--- src/rtl/fetch_pkg.sv ---
// Shared definitions for the instruction fetch stage and its consumer (decode):
// bubble encoding, NOP word, FSM state encodings and the if_id record.
package fetch_pkg;

    localparam logic [31:0] NOP_INS   = 32'h0000_0013;
    localparam logic [31:0] BUBBLE_PC = 32'hffff_ffff;

    typedef enum logic [2:0] {
        ST_REQ      = 3'd0,
        ST_WAIT     = 3'd1,
        ST_FULL     = 3'd2,
        ST_KILL     = 3'd3,
        ST_MISALIGN = 3'd4,
        ST_TRAP     = 3'd5
    } fetch_state_e;

    typedef struct packed {
        logic [31:0] ins;
        logic [31:0] pc;
        logic        misalign;
    } if_id_t;

    function automatic if_id_t if_id_bubble();
        if_id_t b;
        b.ins      = NOP_INS;
        b.pc       = BUBBLE_PC;
        b.misalign = 1'b0;
        return b;
    endfunction

    function automatic logic is_misaligned(input logic [31:0] addr);
        return addr[1:0] != 2'b00;
    endfunction

endpackage

--- src/rtl/fetch.sv ---
// Instruction fetch stage. Holds the PC, keeps at most one imem request in
// flight, buffers a response that arrives while decode is stalled, and
// presents instructions, bubbles and misaligned-fetch markers on if_id__*.
module fetch
    import fetch_pkg::*;
#(
    parameter logic [31:0] RESET_VECTOR = 32'h0000_0000
) (
    input  logic        clk,
    input  logic        rst,
    input  logic        pipe_flush,
    input  logic [31:0] jump_target,
    input  logic        data_hazard,
    output logic        imem_req,
    output logic [31:0] imem_addr,
    input  logic        imem_ready,
    input  logic        imem_rvalid,
    input  logic [31:0] imem_rdata,
    output logic [31:0] if_id__ins,
    output logic [31:0] if_id__pc,
    output logic        if_id__ins_misalign
);

    fetch_state_e state_q, state_d;
    logic [31:0]  pc_q, pc_d;
    logic [31:0]  buf_ins_q, buf_ins_d;
    if_id_t       if_id_q, if_id_d;
    logic [31:0]  pc_plus4;
    logic         owed;

    assign pc_plus4 = pc_q + 32'd4;

    // A response is still owed if we are waiting without it arriving now, or
    // the request is being accepted in this very cycle, or a kill is pending.
    assign owed = ((state_q == ST_WAIT) && !imem_rvalid) ||
                  ((state_q == ST_REQ)  && imem_ready)   ||
                  ((state_q == ST_KILL) && !imem_rvalid);

    // Next-state, next-PC, skid buffer and if_id register updates.
    always_comb begin
        state_d   = state_q;
        pc_d      = pc_q;
        buf_ins_d = buf_ins_q;
        if_id_d   = data_hazard ? if_id_q : if_id_bubble();

        if (pipe_flush) begin
            // Flush overrides the stall: drop everything and redirect.
            if_id_d = if_id_bubble();
            pc_d    = jump_target;
            if (owed) begin
                state_d = ST_KILL;
            end else if (is_misaligned(jump_target)) begin
                state_d = ST_MISALIGN;
            end else begin
                state_d = ST_REQ;
            end
        end else begin
            case (state_q)
                ST_REQ: begin
                    if (imem_ready) begin
                        state_d = ST_WAIT;
                    end
                end
                ST_WAIT: begin
                    if (imem_rvalid) begin
                        if (!data_hazard) begin
                            if_id_d.ins      = imem_rdata;
                            if_id_d.pc       = pc_q;
                            if_id_d.misalign = 1'b0;
                            pc_d             = pc_plus4;
                            state_d          = is_misaligned(pc_plus4) ? ST_MISALIGN : ST_REQ;
                        end else begin
                            // Decode is stalled: park the word until it frees up.
                            buf_ins_d = imem_rdata;
                            state_d   = ST_FULL;
                        end
                    end
                end
                ST_FULL: begin
                    if (!data_hazard) begin
                        if_id_d.ins      = buf_ins_q;
                        if_id_d.pc       = pc_q;
                        if_id_d.misalign = 1'b0;
                        pc_d             = pc_plus4;
                        state_d          = ST_REQ;
                    end
                end
                ST_KILL: begin
                    // The stale response is swallowed; then fetch from the new PC.
                    if (imem_rvalid) begin
                        state_d = is_misaligned(pc_q) ? ST_MISALIGN : ST_REQ;
                    end
                end
                ST_MISALIGN: begin
                    if (!data_hazard) begin
                        if_id_d.ins      = NOP_INS;
                        if_id_d.pc       = pc_q;
                        if_id_d.misalign = 1'b1;
                        state_d          = ST_TRAP;
                    end
                end
                ST_TRAP: begin
                    state_d = ST_TRAP;
                end
                default: begin
                    state_d = ST_REQ;
                end
            endcase
        end
    end

    // Control and output registers, with synchronous reset.
    always_ff @(posedge clk) begin
        if (rst) begin
            state_q <= ST_REQ;
            pc_q    <= RESET_VECTOR;
            if_id_q <= if_id_bubble();
        end else begin
            state_q <= state_d;
            pc_q    <= pc_d;
            if_id_q <= if_id_d;
        end
    end

    // Skid buffer contents are only meaningful in ST_FULL, so no reset needed.
    always_ff @(posedge clk) begin
        buf_ins_q <= buf_ins_d;
    end

    assign imem_req            = !rst && (state_q == ST_REQ);
    assign imem_addr           = pc_q;
    assign if_id__ins          = if_id_q.ins;
    assign if_id__pc           = if_id_q.pc;
    assign if_id__ins_misalign = if_id_q.misalign;

endmodule

--- config.mk ---
export PLATFORM = asap7
export DESIGN_NAME = fetch
export DESIGN_NICKNAME = d
export VERILOG_FILES = /design/src/rtl/fetch_pkg.sv /design/src/rtl/fetch.sv
export SDC_FILE = /design/constraint.sdc
export NUM_CORES = 1
export LEC_CHECK = 0
export ABC_CLOCK_PERIOD_IN_PS = 995
export BUFFER_PORTS_ARGS = -buffer_cell BUFx2_ASAP7_75t_R
export CAP_MARGIN = 20
export CORE_MARGIN = 2.5
export CORE_UTILIZATION = 40
export CORNER = WC
export CTS_CLUSTER_SIZE = 20
export DETAILED_ROUTE_END_ITERATION = 7
export PLACE_DENSITY = 0.7
export SLEW_MARGIN = 10
export SYNTH_ARGS = -nofsm -noshare
export SYNTH_HDL_FRONTEND = slang
export SYNTH_SLANG_ARGS = --single-unit
--- constraint.sdc ---
# times in ps, capacitances in fF
create_clock -name clk -period 995 [get_ports clk]
set_input_delay 0 -clock clk [delete_from_list [all_inputs] [get_ports clk]]
set_output_delay 0 -clock clk [all_outputs]
set_load 2 [all_outputs]
== Yosys cells after proc, flatten, opt, wreduce, memory -nomap -nowiden ==
Cells that the tools add are included.
Storage, ports and cells
  register bits: 132
  input port bits: 70
  output and inout port bits: 98
  word-level logic and storage cells: 57
Operators by class
  add/subtract/negate cells: 1
  equality and inequality tests: 10
  muxes and demuxes: 22
  bitwise logic cells: 1
  reduce and logical (&&, ||, !) cells: 17
Operator list (number)
  $mux 65: 5
  $pmux 65 s3: 1
  $mux 32: 3
  $pmux 32 s2: 1
  $mux 3: 11
  $add 32x3->32 const B: 1
  $pmux 3 s6: 1
  $ne 3x3->1 const B: 5
  $eq 3x2->1 const B: 2
  $eq 3x3->1 const B: 2
  $reduce_bool 2->1: 3
  $reduce_and 5->1: 1
  $logic_and 1x1->1: 4
  $reduce_and 4->1: 1
  $eq 3x1->1 const B: 1
  $logic_not 3->1: 1
  $reduce_bool 3->1: 1
  $logic_not 1->1: 2
  $logic_or 1x1->1: 2
  $reduce_and 2->1: 1
  $reduce_or 2->1: 1
  $not 1->1: 1

== Logic depth before layout (Yosys ltp) ==
Gate-level depths: netlist of the first run.
  depth in word-level cells: 7
  gate-level depth with buffers: 9
  mapped depth without buffers: 6

== Least setup slack after synthesis of the first run ==
OpenSTA, ideal clock, no wires.
  path kind: reg-to-reg
  start point: register pc_q[3], in the netlist imem_addr[3]
  end point: register pc_q[26], in the netlist imem_addr[26]
  library setup time: 7.9 ps
  arrival time: 513.9 ps
  required time: 987.1 ps
  slack: 473.2 ps
  cell stages (with the launch flop): 9
  path buffers: 2
  period minus slack after synthesis: 521.8 ps
  path through: DFFHQNx1 > OR4x2 > OR3x2 > OR2x2 > BUFx6f > OR5x1 > XNOR2x1 > OA211x2 > BUFx6f
On the way
  cells in the longest elaborated chain, start to end: 5
Ends and longest elaborated chain
  start, declared: RTL line fetch.sv:25  | logic [31:0] pc_q, pc_d;
  start signal, assigned: RTL line fetch.sv:120  | pc_q <= pc_d;
  $add 32x3->32 (*): RTL line fetch.sv:31  | assign pc_plus4 = pc_q + 32'd4;
  $mux 32 (*): RTL line fetch.sv:66, fetch.sv:80
  $mux 32: RTL line fetch.sv:65  | if (imem_rvalid) begin
  $pmux 32 s2 (*): RTL line fetch.sv:58  | case (state_q)
  $mux 32 (*): RTL line fetch.sv:46  | if (pipe_flush) begin
Mark *: on every way between the ends. The rest lies on a longest branch, timed or not. The select of a mux whose other input is x is not followed.
A chain may end at the register's enable or synchronous reset.

== Worst setup path after layout of the first run ==
  start point: register state_q[2]
  end point: register buf_ins_q[12]
On the way
  cells in the longest elaborated chain, start to end: 2
Ends and longest elaborated chain
  start, declared: RTL line fetch.sv:24  | fetch_state_e state_q, state_d;
  start signal, assigned: RTL line fetch.sv:119  | state_q <= state_d;
  $eq 3x1->1: RTL line fetch.sv:58
  $reduce_and 4->1 (no source line)
  end signal, assigned: RTL line fetch.sv:127  | buf_ins_q <= buf_ins_d;
  end, declared: RTL line fetch.sv:26  | logic [31:0] buf_ins_q, buf_ins_d;
Every way passes these cells.

==> flow_metrics.py, run 1 <==
metrics = {
    "sta": {
        "rsz0062_at_grt": "false",
        "slew_violations": 0,
        "fmax_mhz": 1580,
        "hold_violations": 0,
        "fin_crit_sh": 0.638,
        "skew_ps": 8.37,
        "fin_crit_ps": 634,
        "max_slew_margin": 0.306,
        "finalSetupViolCount": 0,
        "fin_tns_setup_ps": 0,
        "worst_slew_pin_slew_ps": 222,
    },
    "layout": {
        "final_cell_mix": "BUFx2, INVx1, DFFHQNx1",
        "final_common_cell": "BUFx2",
        "syn2layout_area_growth_pct": 37.9,
        "antenna_cells": 0,
        "drive_gt1_frac": 0.486,
        "design_area_sq_um": 132,
        "final_nets": 1224,
        "fin_cells": 1279,
    },
    "drt": {
        "wl_m2_um": 924,
        "m4WireLength_um": 424,
        "wirelength_um": 2710,
        "wl_per_cell_um": 2.12,
        "wl_m3_um": 1270,
        "dr.pass1.iters": 4,
        "routed_via_density": 6.62,
        "drtIter0Drc": 198,
        "drc": 0,
        "vias": 8462,
        "ant_nets": 0,
    },
    "grt": {
        "grt_max_degree": 66,
        "grtUsageTotal": 0.0758,
        "grt_pass1_wl_um": 4050,
        "globalRouteOverflowTotal": 0,
        "first_global_vias": 7696,
    },
    "floorplan": {
        "fp.dieW_um": 20.5,
        "die_area_sq_um": 419,
        "core_sq_um": 233,
        "ios": 168,
        "initial_utilization": 0.411,
        "chipHeight_um": 20.5,
        "num_rows": 56,
    },
    "worst_setup_path": {
        "reg2reg_depth": 7,
        "reg2reg_slack_ps": 361,
        "cpPeakStageDelay_ps": 177,
        "critPathMaxFanout": 65,
        "worst_ep_required_time_ps": 1112,
        "cp_data_arrival_time_ps": 751,
        "cp-start-kind": "register",
        "crit_chain": "AND3x1 > BUFx2 > AND3x1 > BUFx5 > NOR2x1 > AO21x1 > BUFx2",
        "cp_num_cells": 7,
        "r2r-end": "buf_ins_q[12]",
        "worstSetupPathType": "register to register",
        "cp-endpoint": "buf_ins_q[12]",
        "rr_startpoint": "state_q[2]",
        "cp_slowest_cell": "DFFHQNx2",
        "path_delay_family": "buffers and inverters",
        "cp-end-kind": "register",
        "crit_buf_inv": 3,
        "startpoint": "state_q[2]",
    },
    "power": {
        "ir_drop_uv": 1500,
        "cellPowerDensity_nw_per_um2": 3060,
        "internal_power_uw": 296,
        "p_sw_uw": 106,
        "power_frac_seq": 0.407,
        "combPwrFrac": 0.216,
        "p_leak_uw": 1.63,
        "switching_share": 0.263,
        "clock_power_share": 0.378,
    },
    "clock_network": {
        "cts_tree": "done",
        "cts_sinks": 132,
        "htree_levels": 4,
        "clk_pin_slew_ps": 25,
        "cts_buffers": 17,
        "cts_setup_buffers": 0,
        "clock_latency_ps": 125,
        "clk_path_buf_depth": 2,
        "cts-root-buf": "BUFx4",
    },
    "yosys": {
        "syn_area_sq_um": 95.6,
        "yosys.area.top_type": "DFFHQNx1",
        "synth_area_leaders": "DFFHQNx1, AO22x1, INVx1, AND2x2, AO21x1",
        "synth.distinct_cells": 32,
        "ys.flop_type": "DFFHQNx1",
        "seq_area_frac_synth": 0.403,
        "ys.warnings.count": 1,
        "async_flop_share": 0,
        "synth-seq-cells": 132,
        "synth_fp_nets": 850,
        "synthCells": 780,
        "synth_top_area_share": 0.403,
        "synth_area_per_cell_sq_um": 0.123,
    },
    "placement": {
        "hpwl_um": 1830,
        "post_dp_cell_area_sq_um": 107,
        "placedCellCount": 1004,
        "portBuffers": 167,
        "gp_congestion": 0.534,
    },
    "run_status": {
        "outcome": "finished clean",
    },
    "min_path": {
        "hp-class": "input pin to register",
    },
    "run": {
        "cap_violations": 0,
    },
}
-- power by group through the flow --
stage               registers (uW)  logic [uW]  clock network, uW
floorplan                      165        53.4                  0
global placement               168        61.9                  0
detailed placement             168        62.6                  0
CTS                            164        84.5                153
global route                   165        92.0                159
finish                         164        87.0                152
-- worst reg2reg max path, delay by kind of cell (launching register included) --
kind,cells,stage delay (ps)
AOI/OAI and AO/OA,1,41
and+or+nand+nor,3,197
DFF,1,177
buffers and inverters,3,211
-- timing repair --
action / CTS / global route
endpoints found under the hold margin: 99 / 34
resized for setup: 0 / 0
hold buffers: 208 / 35
-- final cells by class --
cell class	instances	area [sq um]
fillers	1151	101
flip-flops and latches	132	38.5
multi-input cells	444	46.0
repair buffers	420	30.7
inverters	139	6.08
well taps	112	3.27
clock inverters	10	2.10
clock buffers	22	5.23
-- worst min path at each step --
stage                          startpoint        endpoint  slack, ps  cells past startpoint
after global placement     jump_target[2]    imem_addr[2]         39                      3
final                         data_hazard  if_id__ins[23]          3                      3
after global routing      jump_target[13]   imem_addr[13]          1                      6
after CTS                 jump_target[10]   imem_addr[10]        -41                      4
after floorplan           jump_target[15]   imem_addr[15]         10                      2
after detailed placement   jump_target[2]    imem_addr[2]         39                      3
-- cell families after synthesis --
kind of cell / synth area share
AOI/OAI and AO/OA: 0.234
buffers and inverters: 0.116
and+or+nand+nor: 0.224
DFF: 0.403
xor gates and xnor gates: 0.0238
-- cells in the mapped netlist (3+ instances only) --
cell and number:
INVx1 139, DFFHQNx1 132, AO22x1 64, BUFx2 61, AND2x2 53, AO21x1 52, NOR2x1 46, NAND2x1 41
AO32x1 32, OR3x1 27, OA21x2 23, AND3x1 21, OR4x1 15, XNOR2x2 11, AND4x1 9, OA211x2 8
OR2x2 6, OR4x2 6, AOI21x1 5, BUFx6f 4, OR5x1 4, AO221x1 3, AOI22x1 3, OAI21x1 3
-- per-stage QoR --
step / util / power, uW / hold WS (ps) / setup slack (ps)
finish: 0.567 / 404 / 2.86 / 361
global route: 0.567 / 416 / 1.28 / 343
CTS: 0.556 / 402 / -41.1 / 378
detailed placement: 0.459 / 231 / 39.5 / 409
global placement: 0.459 / 230 / 38.8 / 410
floorplan: - / 219 / 10.0 / 473
-- per-layer routing --
metal / part of all wire / global-route usage
M6: 0 / 0
M3: 0.47 / 0.151
M4: 0.16 / 0.0465
M2: 0.34 / 0.157
M7: 0 / 0
M5: 0.032 / 0.0160
-- state kept, by name (all words and copies together) (netlist names) --
name                 flops
buf_ins_q               32
state_q                  3
if_id__pc               32
if_id__ins              32
if_id__ins_misalign      1
imem_addr               32
Power figures use the tool's default switching activity.
==> run 2: changes to the inputs <==
- ABC_AREA: unset -> 1
- ABC_CLOCK_PERIOD_IN_PS: 995 -> 540
- PLACE_DENSITY: 0.7 -> 0.72
- clock period: 995 -> 540 ps (I/O delays scaled with it)
==> run 2 against run 1 <==
- the run now ends with negative hold slack unresolved
- clock skew up 0.35 ps
- clock power up 87%
- largest cell class unchanged
- utilization fell by 2.2 points
==> flow_metrics.py, run 2 <==
metrics = {
    "floorplan": {
        "num_rows": 61,
        "core_sq_um": 274,
        "fp.dieW_um": 21.7,
        "ios": 168,
        "initial_utilization": 0.408,
        "chipHeight_um": 21.7,
        "die_area_sq_um": 472,
    },
    "layout": {
        "syn2layout_area_growth_pct": 33.5,
        "drive_gt1_frac": 0.431,
        "final_cell_mix": "BUFx2, NAND2x1, DFFHQNx1",
        "num-fill-cells": 1354,
        "antenna_cells": 0,
        "final_common_cell": "BUFx2",
        "final_nets": 1403,
    },
    "yosys": {
        "synthCells": 928,
        "synth_area_leaders": "DFFHQNx1, NAND2x1, NOR2x1, AOI21x1, OAI21x1",
        "ys.warnings.count": 1,
        "ys.flop_type": "DFFHQNx1",
        "synth_top_area_share": 0.344,
        "yosys.area.top_type": "DFFHQNx1",
        "seq_area_frac_synth": 0.344,
        "synth-seq-cells": 132,
        "synth_area_per_cell_sq_um": 0.120,
        "yosys-top-cells-count": "NAND2x1, DFFHQNx1, INVx1",
        "syn_area_sq_um": 112,
        "synth.distinct_cells": 31,
        "async_flop_share": 0,
        "synth_most_common_cell": "NAND2x1",
        "synth_fp_nets": 998,
    },
    "sta": {
        "fin_crit_ps": 513,
        "slew_violations": 0,
        "fin_tns_setup_ps": 0,
        "hold_violations": 8,
        "fin_crit_sh": 0.950,
        "finalSetupViolCount": 0,
        "skew_ps": 8.73,
        "hold_slack_ps": -2.57,
        "fmax_mhz": 1950,
        "worst_slew_pin_slew_ps": 240,
        "max_slew_margin": 0.250,
        "rsz0062_at_grt": "false",
    },
    "worst_setup_path": {
        "critPathMaxFanout": 11,
        "worstSetupPathType": "register to register",
        "cp-start-kind": "register",
        "reg2reg_depth": 10,
        "worst_ep_required_time_ps": 644,
        "cp-end-kind": "register",
        "cp_data_arrival_time_ps": 617,
    },
    "min_path": {
        "hp-class": "input pin to register",
        "holdPathStages": 4,
    },
    "drt": {
        "wl_m2_um": 1050,
        "wirelength_um": 2960,
        "m4WireLength_um": 320,
        "wl_per_cell_um": 2.02,
        "wl_m3_um": 1490,
        "drtIter0Drc": 113,
        "routed_via_density": 6.28,
        "dr.pass1.iters": 4,
        "vias": 9215,
        "ant_nets": 0,
        "drc": 0,
    },
    "clock_network": {
        "clk_path_buf_depth": 2,
        "cts-root-buf": "BUFx4",
        "cts_tree": "done",
        "clock_latency_ps": 125,
        "htree_levels": 4,
        "cts_buffers": 17,
        "cts_sinks": 132,
        "clk_pin_slew_ps": 23,
    },
    "placement": {
        "hpwl_um": 2070,
        "gp_congestion": 0.564,
        "portBuffers": 167,
    },
    "power": {
        "ir_drop_uv": 3310,
        "cellPowerDensity_nw_per_um2": 5720,
        "p_leak_uw": 1.81,
        "power_uw": 854,
    },
    "grt": {
        "grt_pass1_wl_um": 4630,
        "grtUsageTotal": 0.0758,
        "globalRouteOverflowTotal": 0,
        "first_global_vias": 8995,
        "grt_max_degree": 38,
    },
    "run_status": {
        "violations": "negative hold slack",
        "outcome": "finished, violations left",
    },
    "run": {
        "cap_violations": 0,
    },
}
[run 2: what timing repair did]
action                     in CTS  in global routing
hold endpoints to repair      100                 15
setup endpoints to repair       0                  0
setup buffers                   0                  0
resized for setup               0                  0
hold buffers                  244                  7
[run 2: worst max-delay path: stages, from the launching register on]
cell	delay, ps
DFFHQNx1	122
INVx4	34
NAND3x2	34
AOI21x1	45
NAND2x2	34
BUFx2	69
INVx1	41
NAND3x1	37
NAND2x1	19
AOI21x1	18
BUFx2	33
[run 2: area by class of cell]
cell class	instances	area (sq um)	area share
Multi-Input combinational cell	595	61.5	0.412
Sequential cell	132	38.5	0.258
Timing Repair Buffer	438	32.3	0.217
Inverter	149	6.93	0.0464
Clock buffer	27	5.95	0.0399
Tap cell	122	3.56	0.0238
Clock inverter	5	0.467	0.00313
[run 2: metal layers]
| layer | up-vias | GRT usage |
|---|---|---|
| M1 | 3725 | - |
| M5 | 2 | 0.0216 |
| M6 | 0 | 0 |
| M2 | 4851 | 0.152 |
| M3 | 508 | 0.160 |
| M7 | - | 0 |
| M4 | 129 | 0.0334 |
[run 2: logic make-up (layout without fill, tap and decap cells)]
family / count (synthesis) / after routing / synth area share
AND/OR/NAND/NOR: 356 / 356 / 0.310
AO/OA/AOI/OAI: 230 / 230 / 0.227
buffers and inverters: 201 / 619 / 0.106
flip-flops: 132 / 132 / 0.344
XOR/XNOR: 9 / 9 / 0.0129
[run 2: final timing paths]
path	startpoint	end	slack, ps
max	state_q[1]	imem_addr[22]	27
min	rst	imem_addr[4]	-3
max reg2reg	state_q[1]	imem_addr[22]	27
min reg2reg	if_id__pc[6]	if_id__pc[6]	96
[run 2: metrics by stage]
step           hold WS, ps  cells  area [sq um]  setup WS [ps]  utilization
2_1_floorplan         11.3    928           112            106            -
3_3_place_gp          40.3   1185           124           65.0        0.454
3_5_place_dp          40.7   1185           124           56.5        0.454
4_1_cts              -39.0   1461           149           28.3        0.543
5_1_grt            -0.0216   1468           149           3.68        0.545
6_report             -2.57   1468           149           27.0        0.545
[run 2: report_power, final]
part / internal, uW / switching (uW)
sequential: 297 / 31.2
clock: 185 / 98.6
combinational: 123 / 116
